`src/rtl/cg_sleep_pkg.sv`:
```
// Shared types for the core clock-gate sleep controller.
// Holds the FSM state encoding and the width of the shared phase counter.
package cg_sleep_pkg;

    localparam int CG_CNT_W = 8;

    typedef enum logic [1:0] {
        CG_RUN,
        CG_DRAIN,
        CG_GATED,
        CG_WAKE
    } cg_state_e;

endpackage

```
`src/rtl/cg_sleep_ctrl_sat_counter.sv`:
```
// Saturating up-counter for the gated-cycle statistics.
// Ports: clk_i, rst_ni (async low), inc_i, cnt_o (holds at all-ones).
module cg_sleep_ctrl_sat_counter #(
    parameter int W = 32
) (
    input  logic         clk_i,
    input  logic         rst_ni,
    input  logic         inc_i,
    output logic [W-1:0] cnt_o
);

    always_ff @(posedge clk_i or negedge rst_ni) begin
        if (!rst_ni) begin
            cnt_o <= '0;
        end else if (inc_i && (cnt_o != {W{1'b1}})) begin
            cnt_o <= cnt_o + W'(1);
        end
    end

endmodule

```
`src/rtl/cg_sleep_ctrl.sv`:
```
// Clock-gate enable sequencer for WFI sleep; runs on the free-running clock.
// Ports: clk_i, rst_ni, sleep_req_i, core_idle_i, wake_i, scan_mode_i in;
// gate_en_o, sleeping_o, wake_ack_o, gated_cycles_o out.
// Optional gated-cycle statistics: define CG_SLEEP_STATS_EN.
module cg_sleep_ctrl
    import cg_sleep_pkg::*;
#(
    parameter int IDLE_HOLD   = 4,
    parameter int WAKE_SETTLE = 2,
    parameter int STAT_W      = 32
) (
    input  logic              clk_i,
    input  logic              rst_ni,
    input  logic              sleep_req_i,
    input  logic              core_idle_i,
    input  logic              wake_i,
    input  logic              scan_mode_i,
    output logic              gate_en_o,
    output logic              sleeping_o,
    output logic              wake_ack_o,
    output logic [STAT_W-1:0] gated_cycles_o
);

    localparam logic [CG_CNT_W-1:0] IDLE_LAST   = CG_CNT_W'(IDLE_HOLD - 1);
    localparam logic [CG_CNT_W-1:0] SETTLE_LAST = CG_CNT_W'(WAKE_SETTLE - 1);

    cg_state_e           state_q, state_d;
    logic [CG_CNT_W-1:0] cnt_q, cnt_d;
    logic                ack_d;
    logic                gate_en_q;

    always_comb begin
        state_d = state_q;
        cnt_d   = cnt_q;
        ack_d   = 1'b0;
        unique case (state_q)
            CG_RUN: begin
                if (sleep_req_i && !wake_i) begin
                    state_d = CG_DRAIN;
                    cnt_d   = '0;
                end
            end
            CG_DRAIN: begin
                // abort outranks gating in the same cycle
                if (wake_i || !sleep_req_i) begin
                    state_d = CG_RUN;
                    cnt_d   = '0;
                end else if (!core_idle_i) begin
                    cnt_d = '0;
                end else if (cnt_q == IDLE_LAST) begin
                    state_d = CG_GATED;
                    cnt_d   = '0;
                end else begin
                    cnt_d = cnt_q + CG_CNT_W'(1);
                end
            end
            CG_GATED: begin
                if (wake_i) begin
                    state_d = CG_WAKE;
                    cnt_d   = '0;
                end
            end
            CG_WAKE: begin
                // wake always completes, even if wake_i drops
                if (cnt_q == SETTLE_LAST) begin
                    state_d = CG_RUN;
                    cnt_d   = '0;
                    ack_d   = 1'b1;
                end else begin
                    cnt_d = cnt_q + CG_CNT_W'(1);
                end
            end
            default: begin
                state_d = CG_RUN;
                cnt_d   = '0;
            end
        endcase
    end

    // gate enable is its own flop off next-state so it never glitches
    always_ff @(posedge clk_i or negedge rst_ni) begin
        if (!rst_ni) begin
            state_q    <= CG_RUN;
            cnt_q      <= '0;
            gate_en_q  <= 1'b1;
            sleeping_o <= 1'b0;
            wake_ack_o <= 1'b0;
        end else begin
            state_q    <= state_d;
            cnt_q      <= cnt_d;
            gate_en_q  <= (state_d != CG_GATED);
            sleeping_o <= (state_d == CG_GATED) || (state_d == CG_WAKE);
            wake_ack_o <= ack_d;
        end
    end

    assign gate_en_o = gate_en_q | scan_mode_i;

`ifdef CG_SLEEP_STATS_EN
    cg_sleep_ctrl_sat_counter #(
        .W(STAT_W)
    ) u_stat (
        .clk_i  (clk_i),
        .rst_ni (rst_ni),
        .inc_i  (state_q == CG_GATED),
        .cnt_o  (gated_cycles_o)
    );
`else
    assign gated_cycles_o = '0;
`endif

endmodule

```
`config.mk`:
```
export PLATFORM = asap7
export DESIGN_NAME = cg_sleep_ctrl
export DESIGN_NICKNAME = d
export VERILOG_FILES = /design/src/rtl/cg_sleep_pkg.sv /design/src/rtl/cg_sleep_ctrl_sat_counter.sv /design/src/rtl/cg_sleep_ctrl.sv
export SDC_FILE = /design/constraint.sdc
export NUM_CORES = 1
export LEC_CHECK = 0
export BUFFER_PORTS_ARGS = -buffer_cell BUFx4_ASAP7_75t_R
export CAP_MARGIN = 20
export CORE_MARGIN = 3
export CORE_UTILIZATION = 51
export CORNER = WC
export DETAILED_ROUTE_END_ITERATION = 8
export PLACE_DENSITY = 0.82
export RECOVER_POWER = 100
export SYNTH_ARGS = -nofsm -noshare
export SYNTH_HDL_FRONTEND = slang
export SYNTH_HIERARCHICAL = 1
export SYNTH_MINIMUM_KEEP_SIZE = 0
export SYNTH_SLANG_ARGS = --single-unit
```
`constraint.sdc`:
```
# times in ps, capacitances in fF
create_clock -name clk_i -period 761 [get_ports clk_i]
set_clock_uncertainty 10 [all_clocks]
set_input_delay 76.1 -clock clk_i [delete_from_list [all_inputs] [get_ports clk_i]]
set_output_delay 76.1 -clock clk_i [all_outputs]
set_load 5 [all_outputs]
```
`asap7_excerpts/config.mk`:
```
# Excerpt of asap7/config.mk
# The design's config.mk overrides what is set with ?=.
export DONT_USE_CELLS          = *x1p*_ASAP7* *xp*_ASAP7*
export DONT_USE_CELLS          += SDF* ICG*
export IO_PLACER_H             ?= M4
export IO_PLACER_V             ?= M5
export MIN_ROUTING_LAYER       ?= M2
export MIN_CLK_ROUTING_LAYER   ?= M4
export MAX_ROUTING_LAYER       ?= M7
```
`asap7_excerpts/tech.lef`:
```
# Excerpt of asap7/lef/asap7_tech_1x_201209.lef
LAYER M2
  TYPE ROUTING ;
  DIRECTION HORIZONTAL ;
  WIDTH 0.018 ;
  PITCH 0.045 0.036 ;
END M2
LAYER M3
  TYPE ROUTING ;
  DIRECTION VERTICAL ;
  PITCH 0.036 ;
  WIDTH 0.018 ;
END M3
LAYER M4
  TYPE ROUTING ;
  DIRECTION HORIZONTAL ;
  PITCH 0.048 ;
  WIDTH 0.024 ;
END M4
LAYER M5
  TYPE ROUTING ;
  DIRECTION VERTICAL ;
  PITCH 0.048 ;
  WIDTH 0.024 ;
END M5
LAYER M6
  TYPE ROUTING ;
  DIRECTION HORIZONTAL ;
  PITCH 0.064 ;
  WIDTH 0.032 ;
END M6
LAYER M7
  TYPE ROUTING ;
  DIRECTION VERTICAL ;
  PITCH 0.064 ;
  WIDTH 0.032 ;
  TYPE ROUTING ;
  DIRECTION VERTICAL ;
END M7
# Excerpt of asap7/lef/asap7sc7p5t_28_R_1x_220121a.lef
SITE asap7sc7p5t
  CLASS CORE ;
  SIZE 0.054 BY 0.270 ;
END asap7sc7p5t
```
`asap7_excerpts/setRC.tcl`:
```
# Excerpt of asap7/setRC.tcl
# kohm/um and fF/um, for estimates until the routed wires are extracted.
set_layer_rc -layer M2 -resistance 4.62311E-02 -capacitance 1.84542E-01
set_layer_rc -layer M3 -resistance 3.63251E-02 -capacitance 1.53955E-01
set_layer_rc -layer M4 -resistance 2.03083E-02 -capacitance 1.89434E-01
set_layer_rc -layer M5 -resistance 1.93005E-02 -capacitance 1.71593E-01
set_layer_rc -layer M6 -resistance 1.18619E-02 -capacitance 1.76146E-01
set_layer_rc -layer M7 -resistance 1.25311E-02 -capacitance 1.47030E-01
set_wire_rc -signal -resistance 3.23151E-02 -capacitance 1.73323E-01
set_wire_rc -clock -resistance 5.13971E-02 -capacitance 1.44549E-01
```
`asap7_excerpts/cells.lib`:
```
/* Excerpt of the cell library that the flow read, with its values unchanged. Cells: for some kinds
   of gate, the type with the most total area after synthesis of the first run. Some cells of the
   worst setup path after layout of the first run are included. Delay tables are given for some arcs
   of that path, cut to the rows and columns near its slews and loads. Further tables are examples,
   with their first few index points only. Units and nominal conditions, the same in each file, are
   given once. Everything else is left out. */
/* asap7/lib/NLDM/asap7sc7p5t_AO_RVT_SS_nldm_211120.lib.gz */
library (asap7sc7p5t_AO_RVT_SS_nldm_211120) {
  delay_model : table_lookup;
  capacitive_load_unit (1,ff);
  leakage_power_unit : "1pW";
  time_unit : "1ps";
  voltage_unit : "1V";
  nom_temperature : 100;
  nom_voltage : 0.63;
  operating_conditions (PVT_0P63V_100C) {
    process : 1;
    temperature : 100;
    voltage : 0.63;
  }
  cell (AO21x1_ASAP7_75t_R) {
    area : 0.08748;
    leakage_power () {
      value : 1595.57;
    }
    pin (Y) {
      direction : output;
      function : "(A1 * A2) + (B)";
      max_capacitance : 46.08;
    }
    pin (A1) {
      direction : input;
      capacitance : 0.514506;
    }
    pin (A2) {
      direction : input;
      capacitance : 0.528252;
    }
    pin (B) {
      direction : input;
      capacitance : 0.529141;
    }
  }
}
/* asap7/lib/NLDM/asap7sc7p5t_INVBUF_RVT_SS_nldm_220122.lib.gz */
library (asap7sc7p5t_INVBUF_RVT_SS_nldm_211120) {
  lu_table_template (delay_template_7x7_x1) {
    variable_1 : input_net_transition;
    variable_2 : total_output_net_capacitance;
  }
  power_lut_template (power_template_7x7_x1) {
    variable_1 : input_transition_time;
    variable_2 : total_output_net_capacitance;
  }
  cell (BUFx2_ASAP7_75t_R) {
    area : 0.0729;
    leakage_power () {
      value : 1885.9;
    }
    pin (Y) {
      direction : output;
      function : "A";
      max_capacitance : 92.16;
      internal_power () {
        related_pin : "A";
        rise_power (power_template_7x7_x1) {
          index_1 ("5, 10");
          index_2 ("1.44, 2.88");
          values ( \
            "0.136934, 0.143171", \
            "0.135041, 0.141069" \
          );
        }
      }
    }
    pin (A) {
      direction : input;
      capacitance : 0.5065;
    }
  }
  cell (INVx1_ASAP7_75t_R) {
    area : 0.04374;
    leakage_power () {
      value : 707.158;
    }
    pin (Y) {
      direction : output;
      function : "!A";
      max_capacitance : 46.08;
    }
    pin (A) {
      direction : input;
      capacitance : 0.578766;
    }
  }
  cell (INVx4_ASAP7_75t_R) {
    area : 0.08748;
    pin (Y) {
      direction : output;
      function : "!A";
      max_capacitance : 184.32;
      timing () {
        related_pin : "A";
        timing_sense : negative_unate;
        timing_type : combinational;
        cell_fall (delay_template_7x7_x1) {
          index_1 ("80, 160");
          index_2 ("2.88, 5.76");
          values ( \
            "23.169, 31.2518", \
            "31.1597, 42.3885" \
          );
        }
      }
    }
    pin (A) {
      direction : input;
      capacitance : 2.17094;
    }
  }
}
/* asap7/lib/NLDM/asap7sc7p5t_OA_RVT_SS_nldm_211120.lib.gz */
library (asap7sc7p5t_OA_RVT_SS_nldm_211120) {
  lu_table_template (delay_template_7x7_x1) {
    variable_1 : input_net_transition;
    variable_2 : total_output_net_capacitance;
  }
  cell (OA211x2_ASAP7_75t_R) {
    area : 0.11664;
    pin (Y) {
      direction : output;
      function : "(A1 * B * C) + (A2 * B * C)";
      max_capacitance : 92.16;
      timing () {
        related_pin : "A2";
        timing_sense : positive_unate;
        timing_type : combinational;
        cell_fall (delay_template_7x7_x1) {
          index_1 ("20, 40");
          index_2 ("1.44, 2.88");
          values ( \
            "52.4528, 58.554", \
            "58.2497, 64.3504" \
          );
        }
      }
    }
    pin (A1) {
      direction : input;
      capacitance : 0.452518;
    }
    pin (A2) {
      direction : input;
      capacitance : 0.481403;
    }
    pin (B) {
      direction : input;
      capacitance : 0.364942;
    }
    pin (C) {
      direction : input;
      capacitance : 0.375156;
    }
  }
  cell (OAI21x1_ASAP7_75t_R) {
    area : 0.11664;
    pin (Y) {
      direction : output;
      function : "(!A1 * !A2) + (!B)";
      max_capacitance : 46.08;
      timing () {
        related_pin : "A2";
        timing_sense : negative_unate;
        timing_type : combinational;
        cell_rise (delay_template_7x7_x1) {
          index_1 ("20, 40");
          index_2 ("2.88, 5.76");
          values ( \
            "32.7193, 51.0865", \
            "37.8724, 56.1437" \
          );
        }
      }
    }
    pin (A1) {
      direction : input;
      capacitance : 1.02824;
    }
    pin (A2) {
      direction : input;
      capacitance : 0.874367;
    }
    pin (B) {
      direction : input;
      capacitance : 1.16756;
    }
  }
}
/* asap7/lib/NLDM/asap7sc7p5t_SEQ_RVT_SS_nldm_220123.lib */
library (asap7sc7p5t_SEQ_RVT_SS_nldm_220123) {
  lu_table_template (delay_template_7x7) {
    variable_1 : input_net_transition;
    variable_2 : total_output_net_capacitance;
  }
  power_lut_template (passive_power_template_7x1) {
    variable_1 : input_transition_time;
  }
  cell (DFFASRHQNx1_ASAP7_75t_R) {
    area : 0.37908;
    leakage_power () {
      value : 4004.39;
    }
    pin (QN) {
      direction : output;
      function : "IQN";
      max_capacitance : 46.08;
      timing () {
        related_pin : "CLK";
        timing_sense : non_unate;
        timing_type : rising_edge;
        cell_rise (delay_template_7x7) {
          index_1 ("20, 40");
          index_2 ("5.76, 11.52");
          values ( \
            "124.919, 163.711", \
            "131.846, 170.7" \
          );
        }
      }
    }
    pin (CLK) {
      direction : input;
      capacitance : 0.433982;
      internal_power () {
        when : "(!D * !RESETN * !SETN * !QN)";
        rise_power (passive_power_template_7x1) {
          index_1 ("5, 10, 20");
          values ( \
            "0.212268, 0.210696, 0.208206" \
          );
        }
      }
    }
    pin (D) {
      direction : input;
      capacitance : 0.527811;
    }
    pin (RESETN) {
      direction : input;
      capacitance : 0.704025;
    }
    pin (SETN) {
      direction : input;
      capacitance : 1.02641;
    }
    ff (IQN,IQNN) {
      clear : "!SETN";
      clocked_on : "CLK";
      next_state : "!D";
      preset : "!RESETN";
    }
  }
}
/* asap7/lib/NLDM/asap7sc7p5t_SIMPLE_RVT_SS_nldm_211120.lib.gz */
library (asap7sc7p5t_SIMPLE_RVT_SS_nldm_211120) {
  lu_table_template (delay_template_7x7_x1) {
    variable_1 : input_net_transition;
    variable_2 : total_output_net_capacitance;
  }
  cell (AND3x1_ASAP7_75t_R) {
    area : 0.08748;
    pin (Y) {
      direction : output;
      function : "(A * B * C)";
      max_capacitance : 46.08;
      timing () {
        related_pin : "A";
        timing_sense : positive_unate;
        timing_type : combinational;
        cell_rise (delay_template_7x7_x1) {
          index_1 ("20, 40, 80");
          index_2 ("0.72, 1.44");
          values ( \
            "36.3848, 42.2546", \
            "42.2451, 48.0964", \
            "51.2541, 57.2655" \
          );
        }
      }
    }
    pin (A) {
      direction : input;
      capacitance : 0.548668;
    }
    pin (B) {
      direction : input;
      capacitance : 0.511133;
    }
    pin (C) {
      direction : input;
      capacitance : 0.510343;
    }
  }
  cell (OR3x1_ASAP7_75t_R) {
    area : 0.08748;
    leakage_power () {
      value : 1201.74;
    }
    pin (Y) {
      direction : output;
      function : "(A) + (B) + (C)";
      max_capacitance : 46.08;
    }
    pin (A) {
      direction : input;
      capacitance : 0.549179;
    }
    pin (B) {
      direction : input;
      capacitance : 0.510903;
    }
    pin (C) {
      direction : input;
      capacitance : 0.511424;
    }
  }
  cell (OR5x1_ASAP7_75t_R) {
    area : 0.11664;
    pin (Y) {
      direction : output;
      function : "(A) + (B) + (C) + (D) + (E)";
      max_capacitance : 46.08;
      timing () {
        related_pin : "E";
        timing_sense : positive_unate;
        timing_type : combinational;
        cell_fall (delay_template_7x7_x1) {
          index_1 ("10, 20, 40, 80");
          index_2 ("0.72, 1.44");
          values ( \
            "71.802, 78.8959", \
            "73.7134, 80.7947", \
            "76.7967, 83.8743", \
            "81.9727, 89.0235" \
          );
        }
      }
    }
    pin (A) {
      direction : input;
      capacitance : 0.483058;
    }
    pin (B) {
      direction : input;
      capacitance : 0.434739;
    }
    pin (C) {
      direction : input;
      capacitance : 0.433194;
    }
    pin (D) {
      direction : input;
      capacitance : 0.434474;
    }
    pin (E) {
      direction : input;
      capacitance : 0.47167;
    }
  }
}
```
# ---- Word level (Yosys, flattened, before mapping)
# Cells that the tools add are included.
dict set report totals {
  inputBits 6
  out_inout_bits 35
  ff_bits 13
}
dict set report classes {
  n_bitwise 1
  eq_ne 10
  mux 16
  addsub 1
  n_reduce_logical 7
}
# operator n
set ops {}
lappend ops {{two-way mux 8 bit} 6}
lappend ops {{one-hot mux 8 bit (4 select lines)} 1}
lappend ops {{two-way mux 2 bit} 6}
lappend ops {{adder 8 x 1 -> 8 bit (second input constant)} 1}
lappend ops {{equality test 2 bit (second input constant)} 4}
lappend ops {{equality test 8 x 1 -> 1 bit (second input constant)} 1}
lappend ops {{equality test 8 x 2 -> 1 bit (second input constant)} 1}
lappend ops {{one-hot mux 2 bit (4 select lines)} 1}
lappend ops {{inequality test 2 bit (second input constant)} 3}
lappend ops {{equality test 2 x 1 -> 1 bit (second input constant)} 1}
lappend ops {{zero test 1 bit} 2}
lappend ops {{zero test 2 bit} 1}
lappend ops {{logical OR 1 bit} 2}
lappend ops {{two-way mux 1 bit} 2}
lappend ops {{AND reduction 2 bit} 1}
lappend ops {{logical AND 1 bit} 1}
lappend ops {{OR 1 bit} 1}

# ---- Depth between registers and ports, before layout
# Gate-level depths: netlist of the first run.
dict set report depth {
  depth_word 7
  ltp_mapped 7
  ltp_nobuf 5
}

# ---- Least setup slack after synthesis of the first run
# Ideal clock, no wire load.
dict set report synth_path {
  path_type {register to register}
  start {register, netlist name sleeping_o}
  end {register cnt_q[2]}
  stages_incl_launch_ff 8
  arrival_time_ps 359.7
  path_slack_ps 358.9
  synth_period_minus_slack_ps 402.1
  path_cell_list {DFFASRHQNx1 BUFx6f INVx4 OR5x1 OA211x2 OAI21x1 OA211x2 BUFx6f}
}
# element line_no
set synth_lines {}
lappend synth_lines {{end signal, assigned} cg_sleep_ctrl.sv:90} ;# cnt_q <= cnt_d;
lappend synth_lines {{end, declared} cg_sleep_ctrl.sv:28} ;# logic [CG_CNT_W-1:0] cnt_q, cnt_d;

# ---- Cells and area after synthesis of the first run, for the excerpt's cell types
# lib_cell n area_um2
set synth_cells_by_type {}
lappend synth_cells_by_type {DFFASRHQNx1 12 4.549}
lappend synth_cells_by_type {BUFx2 34 2.479}
lappend synth_cells_by_type {AO21x1 11 0.962}
lappend synth_cells_by_type {OR3x1 7 0.612}
lappend synth_cells_by_type {INVx1 12 0.525}
lappend synth_cells_by_type {OA211x2 4 0.467}
lappend synth_cells_by_type {OAI21x1 4 0.467}
lappend synth_cells_by_type {AND3x1 4 0.350}
lappend synth_cells_by_type {OR5x1 1 0.117}
lappend synth_cells_by_type {INVx4 1 0.087}
lappend synth_cells_by_type {{other types (16)} 28 2.887}
lappend synth_cells_by_type {total 118 13.501}

# ---- Slew, load and delay along the final worst setup path of the first run
# Loads are pin plus wire capacitance. Wire resistance can move a delay away from a plain table lookup.
dict set report layout_path_start {
  path_type {register to register}
  launch_clock_arrival_ps 61.8
}
# lib_cell arc edges wire_delay_in_ps input_slew_ps load_fF arc_delay_ps out_arrival_ps
set layout_path_arcs {}
lappend layout_path_arcs {DFFASRHQNx1 {CLK to QN} {rise to rise} 0.0 37.9 7.31 141.4 203.2}
lappend layout_path_arcs {INVx4 {A to Y} {rise to fall} 0.5 125.6 2.59 26.7 230.4}
lappend layout_path_arcs {OR5x1 {E to Y} {fall to fall} 0.1 30.5 0.55 73.6 304.2}
lappend layout_path_arcs {OA211x2 {A2 to Y} {fall to fall} 0.0 24.3 0.93 51.5 355.7}
lappend layout_path_arcs {OAI21x1 {A2 to Y} {fall to rise} 0.1 21.4 3.52 37.0 392.8}
lappend layout_path_arcs {AND3x1 {A to Y} {rise to rise} 0.4 63.6 0.76 47.9 441.1}
dict set report layout_capture {
  arrival_time_ps 441.1
  required_time_ps 783.1
  path_slack_ps 342.0
}

==> results of run 1 <==
[critical path, stage by stage (launching register included)]
cell	delay, ps
DFFASRHQNx1	141
INVx4	27
OR5x1	74
OA211x2	52
OAI21x1	37
AND3x1	48
[layout by cell type (no fill, tap or decap), drive strengths merged]
| master | synthesis | routed |
|---|---|---|
| INV | 13 | 13 |
| AND4 | 4 | 4 |
| OR3 | 8 | 8 |
| OR5 | 1 | 1 |
| TIELO | 1 | 32 |
| NAND2 | 4 | 4 |
| NOR2 | 3 | 3 |
| AND5 | 1 | 1 |
| BUF | 37 | 12 |
| AOI21 | 2 | 2 |
| OAI21 | 4 | 4 |
| OR4 | 1 | 1 |
| AND2 | 3 | 3 |
| OA21 | 2 | 2 |
| DFFASRHQN | 12 | 12 |
| OA211 | 4 | 4 |
| AND3 | 4 | 4 |
| XNOR2 | 1 | 1 |
| OR2 | 1 | 1 |
| AO21 | 11 | 11 |
| TIEHI | 1 | 12 |
[power groups by stage]
stage	Sequential, mW	Clock, mW	Combinational (mW)
after floorplan	0.0104	0	0.0115
after global placement	0.0105	0	0.0104
after detailed placement	0.0105	0	0.0105
after CTS	0.0102	0.0116	0.0105
after global routing	0.0103	0.0121	0.0114
final	0.0102	0.0116	0.0108
[flip-flops by register name (all words and copies together) (netlist names)]
name        cells
state_q         1
gate_en_q       1
wake_ack_o      1
sleeping_o      1
cnt_q           8
[worst paths after layout]
path                            slack, ps          to       start
worst max-delay path                  342    cnt_q[3]  sleeping_o
worst min-delay path                    3  state_q[0]      rst_ni
worst max register to register        342    cnt_q[3]  sleeping_o
worst min register to register        101    cnt_q[7]    cnt_q[7]
max in group asynchronous             687   gate_en_q      rst_ni
min in group clk_i                    101    cnt_q[7]    cnt_q[7]
[kinds of logic (layout without fill, tap and decap cells)]
kind of cell | count (synthesis) | count (layout) | synth area share [%]
flip-flops | 12 | 12 | 33.7
AND/OR/NAND/NOR | 30 | 30 | 21.1
AO/OA/AOI/OAI | 23 | 23 | 17.3
buffers and inverters | 50 | 25 | 26.1
XOR/XNOR | 1 | 1 | 1.19
other | 2 | 44 | 0.648
[per-stage QoR]
step           cell area (um^2)  power (mW)  std cells  hold slack [ps]  setup WS (ps)
3_3_place_gp               14.3      0.0209        167             75.2            357
3_5_place_dp               14.3      0.0210        167             75.6            347
4_1_cts                    14.7      0.0324        171             3.10            342
2_1_floorplan              15.3      0.0219        160             23.3            359
5_1_grt                    14.6      0.0338        171             2.86            334
6_report                   14.6      0.0326        171             2.68            342
[layer usage]
layer	GRT usage (%)	part of all wire [%]	vias to the layer above
M7	0	0	-
M6	0	0	0
M5	1.63	8.1	0
M4	3.65	23	24
M3	5.63	45	67
M2	4.18	24	467
M1	-	-	346
[area by class of cell]
type                       count  share of cell area (%)
sequential                    12                    31.1
clock buffer                   4                    2.69
inverter                      13                    4.18
tie                           44                    13.1
multi-input combinational     54                    36.4
tap                           36                    7.17
timing repair buffer           8                    5.38
==> impl_metrics.json, run 1 <==
{
  "status": "finished, final reports clean",
  "wirelength_m2_um": 75,
  "grt_pass1_vias": 893,
  "grt_start_max_net_pins": 13,
  "fp.dieH_um": 11.1,
  "power_frac_comb_pct": 33.1,
  "die_w_um": 11.1,
  "nNetsFinal": 142,
  "cts.path.max_buffers": 2,
  "post-cts-setup-buffer-count": 0,
  "p_leak_nw": 142,
  "internal-power_mw": 0.0190,
  "hpwl_um": 276,
  "synthTopCellsByArea": "DFFASRHQNx1 (34%), BUFx2 (18%), AO21x1 (7.1%), OR3x1 (4.5%), INVx1 (3.9%)",
  "route.m4.wl_um": 70,
  "post_drt_wl_per_cell_um": 1.81,
  "fin_crit_ps": 419,
  "cts.hold.buffers_added": 0,
  "ir_drop_mv": 1.50,
  "synth_top_cell_by_area": "DFFASRHQNx1",
  "synth-async-reset-ratio_pct": 100,
  "dr_total_vias": 904,
  "tns_ps": 0,
  "synthCells": 118,
  "synth_seq_cells": 12,
  "grtUsageTotal_pct": 3.02,
  "switching_share_pct": 41.4,
  "required_ps": 783,
  "final_core_util_pct": 59.3,
  "cts_sinks": 12,
  "ys_seq_area_share_pct": 33.7,
  "syn_avg_cell_area_um2": 0.114,
  "area_growth_pct": 8.42,
  "yosysUniqueCellTypes": 26,
  "multi_input_area_um2": 5.32,
  "drv_slew": 0,
  "synth_top_area_share_pct": 33.7,
  "worst_slew_pin_slew_ps": 126,
  "h-tree-depth": 1,
  "clockPowerShare_pct": 35.5,
  "critPathMaxFanout": 8,
  "ff_latch_area_um2": 4.55,
  "diodes": 0,
  "num-fill-cells": 151,
  "p_seq_share_pct": 31.4,
  "slew_headroom_pct": 60.8,
  "rr_worst_depth": 5,
  "end_kind": "flip-flop",
  "p_sw_mw": 0.0135,
  "hold_path_class": "input port to asynchronous set/reset pin",
  "start_kind": "flip-flop",
  "drtPass1Iterations": 2,
  "cap_violations": 0,
  "core_um2": 24.7,
  "cts-root-buf": "BUFx2",
  "remaining_drc_errors": 0,
  "clk_latency_ps": 62,
  "ios": 41,
  "yosysMostFrequentCell": "BUFx2",
  "setup_violations": 0,
  "cp_data_arrival_time_ps": 441,
  "die-area_um2": 124,
  "routed_wirelength_um": 310,
  "syn-cell-area_um2": 13.5,
  "m3_length_um": 140,
  "drt-vias-per-instance": 5.29,
  "cts_tree": "done",
  "hold_viol": 0,
  "ys.flop_type": "DFFASRHQNx1",
  "routabilityCongestion": 0.464,
  "port_buffers": 8,
  "start_util_pct": 54.7,
  "final.period_utilization_pct": 55.1,
  "rsz0062_at_grt": "no",
  "fmax_mhz": 2390,
  "grt-ovfl-total": 0,
  "ys_warn_count": 32,
  "num_rows": 18,
  "cts_resized": 0,
  "numCtsBuffers": 3,
  "power_density_mw_per_mm2": 2230,
  "drtIter0Drc": 13,
  "path_clk_slew_ps": 38,
  "layout-drive-gt1-share_pct": 19.3,
  "grt_pass1_wl_um": 462,
  "criticalPathCategory": "flip-flop to flip-flop",
  "synth_commonest_cells": "BUFx2 (34), DFFASRHQNx1 (12), INVx1 (12)",
  "drtAntennaViolNets": 0
}
Power figures use the tool's default switching activity.
==> run 2, diff against run 1 <==
- CORE_UTILIZATION: 51 -> 49
- PLACE_DENSITY: 0.82 -> 0.79
- clock period: 761 -> 410 ps (I/O delays scaled with it)
==> run 2 against run 1 <==
Flip-flop and latch count unchanged. Critical path depth unchanged. First-iteration DRC count decreased by 85%. Sequential power increased by 86%. Cell area increased by 1.2%. Critical path type unchanged. Largest cell class unchanged.
==> impl_metrics.json, run 2 (synthesis gave the netlist of run 1 again) <==
{
  "status": "finished, final reports clean",
  "routabilityCongestion": 0.460,
  "path_clk_slew_ps": 33,
  "largest_reg_flops": 8,
  "drtPass1Iterations": 2,
  "drtAntennaViolNets": 0,
  "die-area_um2": 127,
  "grt_busiest_layer": "M3",
  "largest-register": "cnt_q",
  "diodes": 0,
  "fin_crit_ps": 401,
  "final_core_util_pct": 58.8,
  "clk_latency_ps": 59,
  "clockPowerShare_pct": 26.5,
  "post_drt_wl_per_cell_um": 1.81,
  "p_leak_nw": 146,
  "rsz0062_at_grt": "no",
  "r2r-end": "cnt_q[2]",
  "grt_pass1_wl_um": 471,
  "start_util_pct": 53.6,
  "ios": 41,
  "tns_ps": 0,
  "required_ps": 431,
  "port_buffers": 8,
  "remaining_drc_errors": 0,
  "grtUsageTotal_pct": 3.02,
  "dr_total_vias": 943,
  "end_kind": "flip-flop",
  "nNetsFinal": 147,
  "worst_slew_pin_slew_ps": 99.6,
  "grt.m4_usage_pct": 3.38,
  "start_kind": "flip-flop",
  "critPathMaxFanout": 6,
  "r2r_setup_slack_ps": 9,
  "final.period_utilization_pct": 97.8,
  "routed_wirelength_um": 317,
  "cts_tree": "done",
  "p_seq_share_pct": 35.6,
  "layout_common_cells": "TIELOx1 (32), INVx1 (12), DFFASRHQNx1 (12), TIEHIx1 (12), AO21x1 (11)",
  "grt_start_max_net_pins": 13,
  "power_frac_comb_pct": 37.8,
  "rr_worst_depth": 5,
  "switching_share_pct": 45.0,
  "m2_usage_pct": 4.91,
  "hold_viol": 0,
  "drv_slew": 0,
  "timing.rr.start": "sleeping_o",
  "num_rows": 18,
  "grt-ovfl-total": 0,
  "layout-drive-gt1-share_pct": 21.6,
  "slew_headroom_pct": 68.9,
  "core_um2": 25.2,
  "layout_commonest_cell": "TIELOx1",
  "cts-root-buf": "BUFx2",
  "holdWs_ps": 25.7,
  "numCtsBuffers": 3,
  "fp.dieH_um": 11.2,
  "die_w_um": 11.2,
  "criticalPathCategory": "flip-flop to flip-flop",
  "cap_violations": 0,
  "setup_violations": 0,
  "drtIter0Drc": 2,
  "hold_path_class": "input port to asynchronous set/reset pin",
  "p_sw_mw": 0.0239,
  "area_growth_pct": 9.72,
  "drt-vias-per-instance": 5.39,
  "internal-power_mw": 0.0291,
  "power_density_mw_per_mm2": 3590,
  "h-tree-depth": 1,
  "cts_sinks": 12,
  "fmax_mhz": 2490,
  "grt_pass1_vias": 892,
  "m3_usage_pct": 5.22,
  "cp_data_arrival_time_ps": 422,
  "hpwl_um": 276,
  "ir_drop_mv": 1.84,
  "cts.path.max_buffers": 2,
  "post-cts-setup-buffer-count": 0
}
[run 2: cell count changes in the layout (fill, tap and decap cells not counted), sizes merged]
cell,change
BUF,+4
[run 2: critical path, stage by stage (launching register included)]
cell         delay, ps
DFFASRHQNx1        118
BUFx2               57
OR3x1               46
OA211x2             55
OAI21x1             39
OA211x2             48
[run 2: layout make-up]
| class | instances | area (um^2) |
|---|---|---|
| flip-flops and latches | 12 | 4.55 |
| repair buffers | 13 | 1.18 |
| tie cells | 44 | 1.92 |
| well taps | 36 | 1.05 |
| inverters | 13 | 0.612 |
| clock buffers | 3 | 0.219 |
| fillers | 136 | 10.4 |
| multi-input cells | 54 | 5.28 |
[run 2: metal layers]
layer  wire length [um]  vias to the layer above
M7                    0                        -
M4                   70                       20
M2                   89                      491
M1                    -                      355
M3                  135                       77
M6                    0                        0
M5                   22                        0
[run 2: how the worst max path moves through the flow]
stage | from | to | slack [ps] | cells after the start
2_1_floorplan | sleeping_o | cnt_q[2] | 8 | 7
3_3_place_gp | state_q[0] | cnt_q[2] | 20 | 5
3_5_place_dp | sleeping_o | cnt_q[3] | 13 | 5
4_1_cts | sleeping_o | cnt_q[2] | 11 | 5
5_1_grt | state_q[0] | cnt_q[3] | 0.3 | 5
6_report | sleeping_o | cnt_q[2] | 9 | 5
[run 2: through the flow]
| step | cells | total power [mW] | worst slack, ps | cell area, um^2 |
|---|---|---|---|---|
| finish | 175 | 0.0532 | 8.82 | 14.8 |
| global route | 175 | 0.0555 | 0.317 | 14.8 |
| CTS | 175 | 0.0530 | 10.8 | 14.9 |
| detailed placement | 170 | 0.0388 | 12.8 | 14.5 |
| global placement | 170 | 0.0387 | 19.8 | 14.5 |
| floorplan | 160 | 0.0404 | 7.87 | 15.3 |
[run 2: power by group through the flow]
stage	clock (mW)	combinational (mW)	sequential, mW
after floorplan	0	0.0212	0.0192
after global routing	0.0151	0.0213	0.0190
after CTS	0.0144	0.0197	0.0190
after detailed placement	0	0.0194	0.0194
after global placement	0	0.0193	0.0194
final	0.0141	0.0201	0.0190
[run 2: timing repair]
| item | in CTS | in global routing |
|---|---|---|
| hold buffers | 2 | 0 |
| hold endpoints to repair | 12 | 0 |
| gates resized for setup | 0 | 0 |
==> run 3, diff against run 2 <==
--- a/config.mk
+++ b/config.mk
@@ -8,3 +8,3 @@
 export BUFFER_PORTS_ARGS = -buffer_cell BUFx4_ASAP7_75t_R
-export CAP_MARGIN = 20
+export CAP_MARGIN = 40
 export CORE_MARGIN = 3
@@ -15,2 +15,3 @@
 export RECOVER_POWER = 100
+export SLEW_MARGIN = 30
 export SYNTH_ARGS = -nofsm -noshare
--- a/constraint.sdc
+++ b/constraint.sdc
@@ -5,2 +5,2 @@
 set_output_delay 41 -clock clk_i [all_outputs]
-set_load 5 [all_outputs]
+set_load 10 [all_outputs]
==> run 3 against run 2 <==
Fmax grew 1.0%. Die area unchanged. Routed wire length is 1.6% higher. Combinational power rose by 40%. Sequential share of layout area fell by 0.77 points. Register-to-register slack better by 4 ps. Count of clock-buffer cells in the layout rose by 1. First-iteration DRC count rose to 6.5 times the previous value. Utilization rose by 1.5 points. Sequential power about the same. Global-route usage barely moved.
==> impl_metrics.json, run 3 (synthesis gave the netlist of run 1 again) <==
{
  "slew_headroom_pct": 69.5,
  "cts.path.max_buffers": 2,
  "fin_crit_ps": 397,
  "rsz0062_at_grt": "no",
  "grt_start_max_net_pins": 13,
  "grt_pass1_wl_um": 457,
  "ios": 41,
  "layout_commonest_cell": "TIELOx1",
  "cts_tree": "done",
  "drtPass1Iterations": 4,
  "diodes": 0,
  "stdcell_area_um2": 15.2,
  "drtIter0Drc": 13,
  "drtAntennaViolNets": 0,
  "num_rows": 18,
  "remaining_drc_errors": 0,
  "placed_area_um2": 14.7,
  "crit_start": "sleeping_o",
  "path_clk_slew_ps": 36,
  "cts_sinks": 12,
  "hold_viol": 0,
  "clk_latency_ps": 61,
  "port_buffers": 8,
  "area_growth_pct": 12.5,
  "grt-ovfl-total": 0,
  "layout_common_cells": "TIELOx1 (32), BUFx2 (13), INVx1 (12), DFFASRHQNx1 (12), TIEHIx1 (12)",
  "critPathMaxFanout": 6,
  "die-area_um2": 127,
  "grt_pass1_vias": 897,
  "timing.rr.start": "sleeping_o",
  "drt-vias-per-instance": 5.15,
  "power_density_mw_per_mm2": 4510,
  "routabilityCongestion": 0.472,
  "final.period_utilization_pct": 96.8,
  "drv_slew": 0,
  "routed_wirelength_um": 322,
  "nNetsFinal": 150,
  "worst_slew_pin_slew_ps": 97.7,
  "required_ps": 434,
  "num-fill-cells": 147,
  "grtUsageTotal_pct": 3.01,
  "end_kind": "flip-flop",
  "cp_data_arrival_time_ps": 421,
  "cap_violations": 0,
  "start_kind": "flip-flop",
  "fmax_mhz": 2520,
  "numCtsBuffers": 3,
  "h-tree-depth": 1,
  "largest_reg_flops": 8,
  "multi_input_area_um2": 5.32,
  "hold_path_class": "input port to asynchronous set/reset pin",
  "start_util_pct": 53.6,
  "dr_total_vias": 922,
  "hpwl_um": 282,
  "ff_latch_area_um2": 4.55,
  "tns_ps": 0,
  "p_leak_nw": 152,
  "cts-root-buf": "BUFx2",
  "layout-drive-gt1-share_pct": 23.8,
  "cts_resized": 0,
  "die_w_um": 11.2,
  "largest-register": "cnt_q",
  "ir_drop_mv": 2.83,
  "setup_violations": 0,
  "fp.dieH_um": 11.2,
  "post_drt_wl_per_cell_um": 1.80,
  "criticalPathCategory": "flip-flop to flip-flop",
  "core_um2": 25.2,
  "status": "finished, final reports clean"
}
## run 3: power by group
part	total, mW	switching [mW]	internal (mW)
clock network	0.0215	0.00924	0.0122
registers	0.0189	0.00114	0.0177
logic	0.0282	0.0224	0.00565
total	0.0686	0.0328	0.0356
## run 3: final timing paths
path                             end  slack, ps  cells after the start
max in group asynchronous  gate_en_q        313                      3
max reg2reg                 cnt_q[3]         13                      6
min reg2reg                 cnt_q[7]        100                      2
max                         cnt_q[3]         13                      6
min                         cnt_q[2]         22                      3
min in group clk_i          cnt_q[7]         80                      5
## run 3: worst max-delay path: stages, from the launching register on
cell	delay, ps
DFFASRHQNx1	97
BUFx3	39
INVx5	12
OR5x1	71
OA211x2	52
OAI21x1	40
AND3x1	48
## run 3: repair_timing
| item | in CTS | in global routing |
|---|---|---|
| endpoints found under the hold margin | 12 | 0 |
| hold buffers | 2 | 0 |
| endpoints found under the setup margin | 0 | 6 |
| setup buffers | 0 | 1 |
## run 3: layout make-up
type | count | area share, %
clock buffers | 4 | 2.59
inverters | 13 | 4.13
multi-input cells | 54 | 35.0
flip-flops and latches | 12 | 29.9
well taps | 36 | 6.91
tie cells | 44 | 12.7
repair buffers | 16 | 8.73
## run 3: layer usage
layer  share of wire [%]  up-vias  track usage (%)  wire [um]
M5                   7.8        2             1.84         25
M7                     0        -                0          0
M4                    23       20             3.45         74
M3                    41       60             5.22        131
M1                     -      362                -          -
M2                    28      478             4.60         90
M6                     0        0                0          0
## run 3: metrics by stage
stage / hold slack (ps) / utilization [%] / power, mW / setup slack (ps) / std cells
2_1_floorplan: -11.8 / - / 0.0483 / 0.637 / 160
3_3_place_gp: 40.2 / 58.2 / 0.0466 / 13.2 / 172
3_5_place_dp: 40.6 / 58.2 / 0.0468 / 6.47 / 172
4_1_cts: 22.8 / 60.4 / 0.0684 / 1.32 / 178
5_1_grt: 21.9 / 60.3 / 0.0709 / 1.51 / 179
6_report: 22.4 / 60.3 / 0.0686 / 13.0 / 179
